`src/rtl/enc_pkg.sv`:
```
// Shared definitions for the sequential 8-to-3 encoder: widths, FSM state
// encoding and the lowest-set-bit clear helper.
package enc_pkg;

    localparam int ENC_WIDTH = 8;
    localparam int ENC_IDX_W = 3;

    typedef enum logic {
        IDLE  = 1'b0,
        DRAIN = 1'b1
    } state_e;

    // Clears the lowest set bit of a request vector.
    function automatic logic [ENC_WIDTH-1:0] lsb_clear(input logic [ENC_WIDTH-1:0] vec);
        return vec & (vec - {{(ENC_WIDTH-1){1'b0}}, 1'b1});
    endfunction

endpackage : enc_pkg

```
`src/rtl/prio_enc_lsb.sv`:
```
// Combinational lowest-set-bit priority encoder. For an all-zero vector the
// index is 0 and 'any' is low.
module prio_enc_lsb #(
    parameter int WIDTH = 8,
    parameter int IDX_W = 3
) (
    input  logic [WIDTH-1:0] vec,
    output logic [IDX_W-1:0] idx,
    output logic             any
);

    logic found_s;

    // Scan upward and latch onto the first set bit found.
    always_comb begin
        idx     = {IDX_W{1'b0}};
        found_s = 1'b0;
        for (int i = 0; i < WIDTH; i++) begin
            if (vec[i] && !found_s) begin
                idx     = IDX_W'(i);
                found_s = 1'b1;
            end else begin
                idx     = idx;
                found_s = found_s;
            end
        end
    end

    assign any = |vec;

endmodule : prio_enc_lsb

```
`src/rtl/encoder_8x3_seq.sv`:
```
// Sequential 8-to-3 encoder: captures a request vector and emits the index of
// every set bit, lowest first, one per output handshake.
// Optional feature macro: ENC_LAST_EN adds the out_last port.
module encoder_8x3_seq
    import enc_pkg::*;
#(
    parameter int WIDTH = ENC_WIDTH,
    parameter int IDX_W = ENC_IDX_W
) (
    input  logic             clk,
    input  logic             rst,
    input  logic             en,
    input  logic [WIDTH-1:0] d,
    input  logic             in_valid,
    output logic             in_ready,
    output logic [IDX_W-1:0] y,
    output logic             out_valid,
    input  logic             out_ready,
    output logic             zero_vec
`ifdef ENC_LAST_EN
    ,
    output logic             out_last
`endif
);

    localparam logic [WIDTH-1:0] VEC_ZERO = {WIDTH{1'b0}};

    state_e           state_q,     state_d;
    logic [WIDTH-1:0] pending_q,   pending_d;
    logic [IDX_W-1:0] y_q,         y_d;
    logic             out_valid_q, out_valid_d;
    logic             zero_vec_q,  zero_vec_d;
    logic [IDX_W-1:0] enc_idx_s;
    logic             enc_any_s;
    logic             in_ready_s;
`ifdef ENC_LAST_EN
    logic             out_last_q,  out_last_d;
`endif

    // Capture is only possible when idle and enabled; held low while in reset.
    assign in_ready_s = en & (state_q == IDLE) & ~rst;

    // The encoder looks at the next pending value so y/out_valid can be
    // registered and still line up with the pending bits they describe.
    prio_enc_lsb #(
        .WIDTH (WIDTH),
        .IDX_W (IDX_W)
    ) u_prio_enc (
        .vec (pending_d),
        .idx (enc_idx_s),
        .any (enc_any_s)
    );

    // Next-state logic: capture in IDLE, retire one bit per accepted beat in DRAIN.
    always_comb begin
        state_d    = state_q;
        pending_d  = pending_q;
        zero_vec_d = 1'b0;
        case (state_q)
            IDLE: begin
                if (in_valid && in_ready_s) begin
                    if (d != VEC_ZERO) begin
                        pending_d = d;
                        state_d   = DRAIN;
                    end else begin
                        zero_vec_d = 1'b1;
                    end
                end else begin
                    state_d = IDLE;
                end
            end
            DRAIN: begin
                if (out_valid_q && out_ready) begin
                    pending_d = lsb_clear(pending_q);
                    if (pending_d == VEC_ZERO) begin
                        state_d = IDLE;
                    end else begin
                        state_d = DRAIN;
                    end
                end else begin
                    state_d = DRAIN;
                end
            end
            default: begin
                state_d   = IDLE;
                pending_d = VEC_ZERO;
            end
        endcase
    end

    // Output values derived from the next pending vector, registered below.
    always_comb begin
        y_d         = enc_idx_s;
        out_valid_d = enc_any_s;
`ifdef ENC_LAST_EN
        out_last_d  = enc_any_s & (lsb_clear(pending_d) == VEC_ZERO);
`endif
    end

    // State and registered outputs; reset drops out_valid immediately.
    always_ff @(posedge clk or posedge rst) begin
        if (rst) begin
            state_q     <= IDLE;
            pending_q   <= VEC_ZERO;
            y_q         <= {IDX_W{1'b0}};
            out_valid_q <= 1'b0;
            zero_vec_q  <= 1'b0;
`ifdef ENC_LAST_EN
            out_last_q  <= 1'b0;
`endif
        end else begin
            state_q     <= state_d;
            pending_q   <= pending_d;
            y_q         <= y_d;
            out_valid_q <= out_valid_d;
            zero_vec_q  <= zero_vec_d;
`ifdef ENC_LAST_EN
            out_last_q  <= out_last_d;
`endif
        end
    end

    assign in_ready  = in_ready_s;
    assign y         = y_q;
    assign out_valid = out_valid_q;
    assign zero_vec  = zero_vec_q;
`ifdef ENC_LAST_EN
    assign out_last  = out_last_q;
`endif

endmodule : encoder_8x3_seq

```
`config.mk`:
```
export PLATFORM = asap7
export DESIGN_NAME = encoder_8x3_seq
export DESIGN_NICKNAME = d
export VERILOG_FILES = /design/src/rtl/enc_pkg.sv /design/src/rtl/prio_enc_lsb.sv /design/src/rtl/encoder_8x3_seq.sv
export SDC_FILE = /design/constraint.sdc
export NUM_CORES = 1
export LEC_CHECK = 0
export ABC_AREA = 1
export ABC_CLOCK_PERIOD_IN_PS = 420
export BUFFER_PORTS_ARGS = -buffer_cell BUFx3_ASAP7_75t_R
export CAP_MARGIN = 25
export CELL_PAD_IN_SITES_DETAIL_PLACEMENT = 0
export CELL_PAD_IN_SITES_GLOBAL_PLACEMENT = 1
export CORE_ASPECT_RATIO = 0.6
export CORE_UTILIZATION = 30
export CORNER = TC
export CTS_CLUSTER_DIAMETER = 5
export CTS_CLUSTER_SIZE = 24
export DETAILED_ROUTE_END_ITERATION = 6
export HOLD_SLACK_MARGIN = 2.0
export PLACE_DENSITY = 0.6
export RECOVER_POWER = 25
export SETUP_SLACK_MARGIN = 50.0
export SYNTH_ARGS = -nofsm -noshare
export SYNTH_HDL_FRONTEND = slang
export SYNTH_SLANG_ARGS = --single-unit
export TNS_END_PERCENT = 20
```
`constraint.sdc`:
```
# times in ps, capacitances in fF
create_clock -name clk -period 420 [get_ports clk]
set_input_delay 63 -clock clk [delete_from_list [all_inputs] [get_ports clk]]
set_output_delay 63 -clock clk [all_outputs]
set_load 5 [all_outputs]
```
==> flow_summary_export.csv, run 1 <==
group,metric,value,unit
yosys,synth_seq_cells,14,
routing,wl_per_cell,1.53,um
pwr,powerDensity,14700,nW/um^2
cells_and_area,register_area,5.31,sq um
timing,period_minus_slack,332,ps
cells_and_area,instances_no_fill,199,
timing,max-slew-margin-rel,61.2,%
status,outcome,"finished clean",
worst_setup_path,required,446,ps
floorplan,pin_count,19,
clock_network,ctsResizeCount,0,
clock_network,numCtsBuffers,3,
floorplan,rows,20,
cells_and_area,multi_input_area,8.94,sq um
routing,drtPass1Iterations,2,
timing,max_freq,3010,MHz
timing,worst_slew_pin_slew,124,ps
grt,overflow,0,
grt,grt_usage,4.83,%
worst_setup_path,crit_path_start_kind,"register",
pwr,comb_power_share,64.5,%
cells_and_area,num-fill-cells,261,
hold_path,hold_path.class,"in2async",
worst_setup_path,reg2regPathDepth,11,
place,dpl_cell_area,18.8,sq um
timing,final.period_utilization,79.1,%
floorplan,die_w,11.3,um
worst_setup_path,worstPathArrival,359,ps
timing,hold_viol,0,
pwr,p_leak,13.2,nW
clock_network,cts_setup_buffers,0,
grt,grt_pass1_vias,1036,
pwr,sw_frac_of_total,51.7,%
clock_network,cts_root_buf,"BUFx2",
pwr,power.switching,0.146,mW
timing,fin_worst_skew,3.88,ps
floorplan,die_h,7.57,um
grt,grt_max_degree,15,
timing,rsz0062_at_grt,"false",
cells_and_area,antennaDiodeCount,0,
worst_setup_path,end_kind,"register",
routing,drt-initial-drc-count,14,
place,routabilityCongestion,0.546,
worst_setup_path,criticalPathCategory,"reg2reg",
pwr,p_clk_share,10.2,%
timing,setup_slack,87.7,ps
cells_and_area,drive_gt1_share,27.0,%
clock_network,path_clk_slew,28,ps
timing,timing.hold.ws,46.4,ps
yosys,syn_inst,124,
yosys,synth_top_area_share,34.2,%
timing,setup_tns,0,ps
clock_network,cts_sinks,14,
worst_setup_path,critPathMaxFanout,8,
pwr,irDropWorstVdd,3000,uV
routing,vias,1103,
clock_network,clockBufferDepth,2,
place,port_buffers,18,
yosys,ys_warn_count,1,
cells_and_area,layout-area-overhead-vs-synth,23.8,%
flow_run,maxCapViolCount,0,
floorplan,core_area,49.9,sq um
floorplan,start_util,31.1,%
yosys,netlist_area,15.5,sq um
yosys,synth_top_area_cell,"DFFASRHQNx1",
timing,slew_viol_final,0,
clock_network,cts_tree,"done",
yosys,ys_seq_area_share,34.2,%
timing,setup_violations,0,
clock_network,cts_max_level,1,
floorplan,die-area,85.5,sq um
yosys,yosysUniqueCellTypes,19,
routing,ant_nets,0,
cells_and_area,fin_area,19.2,sq um
clock_network,hold_buffers,0,
routing,drc,0,
cells_and_area,nets,173,
place,dp_hpwl,259,um
place,placed_cells,195,
routing,via_per_inst,5.54,
grt,grt_pass1_wl,509,um
place,post-place-ws,89.6,ps
yosys,synth.area.top_cells,"DFFASRHQNx1, NOR2x1, OAI21x1",
yosys,synth.avg_cell_area,0.125,sq um
clock_network,clock_latency,44,ps
pwr,power.internal,0.136,mW
pwr,pwr-share-seq,25.3,%
routing,totalWireLength,304,um
[registers in the layout (all words and copies together), names as in the netlist]
name / cells
pending_q: 8
y: 3
out_valid: 1
state_q: 1
zero_vec: 1
[path summary, 6_finish.rpt]
path	from	to	slack (ps)
max	state_q	y[0]	88
min	rst	zero_vec	46
max reg2reg	state_q	y[0]	88
min reg2reg	pending_q[2]	pending_q[2]	85
max in group asynchronous	rst	pending_q[2]	342
min in group clk	d[6]	pending_q[6]	46
[cells by family (layout without fill, tap and decap cells)]
| kind of cell | count (synthesis) | in the layout | share of synthesized area (%) |
|---|---|---|---|
| AND/OR/NAND/NOR | 52 | 52 | 34.4 |
| other | 1 | 14 | 0.282 |
| flip-flops | 14 | 14 | 34.2 |
| AO/OA/AOI/OAI | 32 | 32 | 23.2 |
| buffers and inverters | 25 | 47 | 7.98 |
[per-layer routing]
metal  up-vias  track usage (%)  routed length [um]
M7           -                0                   0
M6           0                0                   0
M5           0             1.55                  14
M4          17             1.58                  19
M3          51             7.95                 125
M2         593             12.9                 145
M1         442                -                   -
[layout make-up]
type	instances	area share, %
Multi-Input combinational cell	84	46.5
Sequential cell	14	27.6
Timing Repair Buffer	18	8.12
Inverter	25	6.45
Tap cell	40	6.07
Tie cell	14	3.19
Clock buffer	4	2.05
[per-stage QoR]
step | power, mW | utilization [%]
after floorplan | 0.228 | -
after global placement | 0.257 | 37.8
after detailed placement | 0.256 | 37.8
after CTS | 0.285 | 38.6
after global routing | 0.296 | 38.5
final | 0.282 | 38.5
[cell usage after synthesis]
| master | n |
|---|---|
| AND3x1 | 2 |
| AND4x1 | 1 |
| AO21x1 | 4 |
| AOI21x1 | 9 |
| AOI22x1 | 1 |
| DFFASRHQNx1 | 14 |
| INVx1 | 21 |
| INVx2 | 3 |
| INVx8 | 1 |
| NAND2x1 | 13 |
| NAND2x2 | 7 |
| NAND3x1 | 1 |
| NOR2x1 | 21 |
| NOR2x2 | 5 |
| OA21x2 | 5 |
| OAI21x1 | 12 |
| OAI22x1 | 1 |
| OR3x1 | 2 |
| TIEHIx1 | 1 |
[worst max-delay path: stages, from the launching register on]
cell and delay (ps):
DFFASRHQNx1 90, NAND2x2 28, NOR2x2 19, NAND2x2 38, INVx8 18, NAND2x1 16, AOI21x1 22, NOR2x2 19
NAND2x2 16, NOR2x2 19, NAND2x2 13, NAND2x2 12
[power by group through the flow]
stage	registers [mW]	clock network (mW)	logic [mW]
4_1_cts	0.0717	0.0294	0.184
3_3_place_gp	0.0726	0	0.184
3_5_place_dp	0.0729	0	0.183
5_1_grt	0.0730	0.0309	0.192
6_report	0.0716	0.0287	0.182
2_1_floorplan	0.0705	0	0.157
[cells in the final DEF (no fill, tap or decap)]
master       Yosys  layout
AND3x1           2       2
AND4x1           1       1
AO21x1           4       4
AOI21x1          9       9
AOI22x1          1       1
BUFx2            0       4
BUFx3            0      17
BUFx8            0       1
DFFASRHQNx1     14      14
INVx1           21      21
INVx2            3       3
INVx8            1       1
NAND2x1         13      13
NAND2x2          7       7
NAND3x1          1       1
NOR2x1          21      21
NOR2x2           5       5
OA21x2           5       5
OAI21x1         12      12
OAI22x1          1       1
OR3x1            2       2
TIEHIx1          1      14
(Power assumes the default switching activity.)
==> inputs of run 2 (changes only) <==
ABC_CLOCK_PERIOD_IN_PS = 320   (was 420)
clock period = 320 ps   (was 420 ps; I/O delays follow)
==> run 2 against run 1 <==
Compared with the run above: cell area increased by 7.4%; highest routed layer unchanged; critical path type unchanged; cell count rose by 7.5%; sequential power rose by 26%.
==> flow_summary_export.csv, run 2 (same netlist as run 1, synthesis figures left out) <==
group,metric,value,unit
clock_network,path_clk_slew,29,ps
routing,vias,1175,
cells_and_area,num-fill-cells,270,
pwr,irDropWorstVdd,4340,uV
cells_and_area,layout-area-overhead-vs-synth,33.0,%
worst_setup_path,worstSetupEndpoint,"y[0]",
timing,max_freq,3390,MHz
floorplan,start_util,31.1,%
worst_setup_path,critPathMaxFanout,4,
place,port_buffers,18,
worst_setup_path,cp_slowest_cell,"DFFASRHQNx1",
cells_and_area,multi_input_area,9.00,sq um
pwr,comb_power_share,67.7,%
routing,ant_nets,0,
worst_setup_path,required,346,ps
grt,grt_max_degree,15,
cells_and_area,regMostFlops,"pending_q",
timing,fin_worst_skew,4.51,ps
pwr,power.switching,0.197,mW
worst_setup_path,end_kind,"register",
grt,grt_usage,5.06,%
routing,drtPass1Iterations,2,
worst_setup_path,r2r_slack,25,ps
cells_and_area,largest_reg_flops,8,
clock_network,cts_tree,"done",
worst_setup_path,crit_chain,"NAND2x2 > NOR2x2 > NAND2x2 > BUFx6f > OAI21x1 > AOI21x1 > BUFx3 > INVx1 > AOI21x1 > NOR2x1 > NAND2x2",
cells_and_area,finish.utilization,41.4,%
grt,grt_pass1_vias,1170,
pwr,p_leak,15.8,nW
timing,setup_violations,0,
timing,period_minus_slack,295,ps
pwr,powerDensity,19200,nW/um^2
floorplan,rows,20,
timing,final.period_utilization,92.2,%
routing,via_per_inst,5.49,
cells_and_area,final_common_cell,"BUFx3",
clock_network,clockBufferDepth,2,
cells_and_area,layout_common_cells,"BUFx3, INVx1, NOR2x1",
routing,wl_m4,23,um
hold_path,hold_path.class,"in2async",
timing,max-slew-margin-rel,61.4,%
pwr,power.internal,0.200,mW
timing,rsz0062_at_grt,"true",
worst_setup_path,reg2regPathDepth,11,
clock_network,cts_sinks,14,
place,routabilityCongestion,0.552,
cells_and_area,instances_no_fill,214,
worst_setup_path,reg2reg_to,"y[0]",
cells_and_area,drive_gt1_share,33.9,%
worst_setup_path,criticalPathCategory,"reg2reg",
worst_setup_path,cp_common_cell,"NAND2x2",
floorplan,pin_count,19,
routing,totalWireLength,316,um
routing,drc,0,
worst_setup_path,cp_slowest_stage_delay,75,ps
timing,worst_slew_pin_slew,124,ps
timing,timing.hold.ws,30.7,ps
clock_network,cts_max_level,1,
clock_network,clock_latency,44,ps
floorplan,die_w,11.3,um
clock_network,cts_root_buf,"BUFx2",
routing,wl_per_cell,1.48,um
floorplan,die_h,7.57,um
worst_setup_path,crit_path_start_kind,"register",
pwr,p_clk_share,9.6,%
timing,hold_viol,0,
floorplan,core_area,49.9,sq um
worst_setup_path,critPathLaunch,"state_q",
grt,overflow,0,
cells_and_area,antennaDiodeCount,0,
cells_and_area,nets,188,
timing,setup_tns,0,ps
routing,drt-initial-drc-count,5,
worst_setup_path,reg2reg_from,"state_q",
flow_run,maxCapViolCount,0,
worst_setup_path,worstPathArrival,321,ps
pwr,pwr-share-seq,22.7,%
routing,m3WireLength,132,um
status,outcome,"finished clean",
clock_network,numCtsBuffers,3,
routing,wl_m2,148,um
floorplan,die-area,85.5,sq um
timing,slew_viol_final,0,
place,placed_cells,198,
place,dp_hpwl,253,um
pwr,sw_frac_of_total,49.6,%
grt,grt_pass1_wl,540,um
cells_and_area,register_area,5.31,sq um
[run 2: cell count changes in the layout (fill, tap and decap cells not counted)]
cell    delta
BUFx3     +14
BUFx6f     +1
NOR2x1     -1
NOR2x2     +1
[run 2: worst min-delay path by stage]
stage / slack, ps / start / end
after CTS: 30 / d[6] / pending_q[6]
after detailed placement: 82 / rst / state_q
after global placement: 81 / rst / state_q
after floorplan: 56 / rst / out_valid
after global routing: 31 / d[6] / pending_q[6]
final: 31 / rst / state_q
[run 2: final cells by class]
| class | count | share of cell area (%) |
|---|---|---|
| clock buffer | 4 | 1.91 |
| inverter | 25 | 6.00 |
| multi-input combinational | 84 | 43.6 |
| sequential | 14 | 25.7 |
| tap | 40 | 5.65 |
| tie | 14 | 2.97 |
| timing repair buffer | 33 | 14.2 |
[run 2: critical path, delay by kind of cell, from the launching register on]
kind	cells	cell delay (ps)
buf+inv	3	63
simple gates	5	88
flops	1	75
compound gates	3	48
[run 2: power by group through the flow]
stage / Combinational, mW / Sequential, mW / Clock (mW)
after floorplan: 0.206 / 0.0927 / 0
after global placement: 0.251 / 0.0923 / 0
after detailed placement: 0.249 / 0.0921 / 0
after CTS: 0.270 / 0.0901 / 0.0389
after global routing: 0.283 / 0.0916 / 0.0401
final: 0.269 / 0.0902 / 0.0381
[run 2: metal layers]
metal | GRT usage, % | share of wire, % | up-vias
M7 | 0 | 0 | -
M6 | 0 | 0 | 0
M5 | 1.15 | 3.8 | 0
M4 | 2.25 | 7.3 | 16
M3 | 8.54 | 42 | 57
M2 | 13.1 | 47 | 630
M1 | - | - | 472
[run 2: timing repair]
item,in CTS,in global routing
pin swaps,13,3
hold buffers,0,0
setup buffers,12,0
gates resized for setup,1,0
setup endpoints to repair,4,4
[run 2: per-stage QoR]
stage | worst slack, ps | cell area, sq um | total power [mW]
finish | 25.1 | 20.6 | 0.397
global route | 16.2 | 20.6 | 0.415
CTS | 28.7 | 20.7 | 0.399
detailed placement | 17.4 | 19.1 | 0.342
global placement | 18.6 | 19.1 | 0.343
floorplan | 3.24 | 16.1 | 0.299
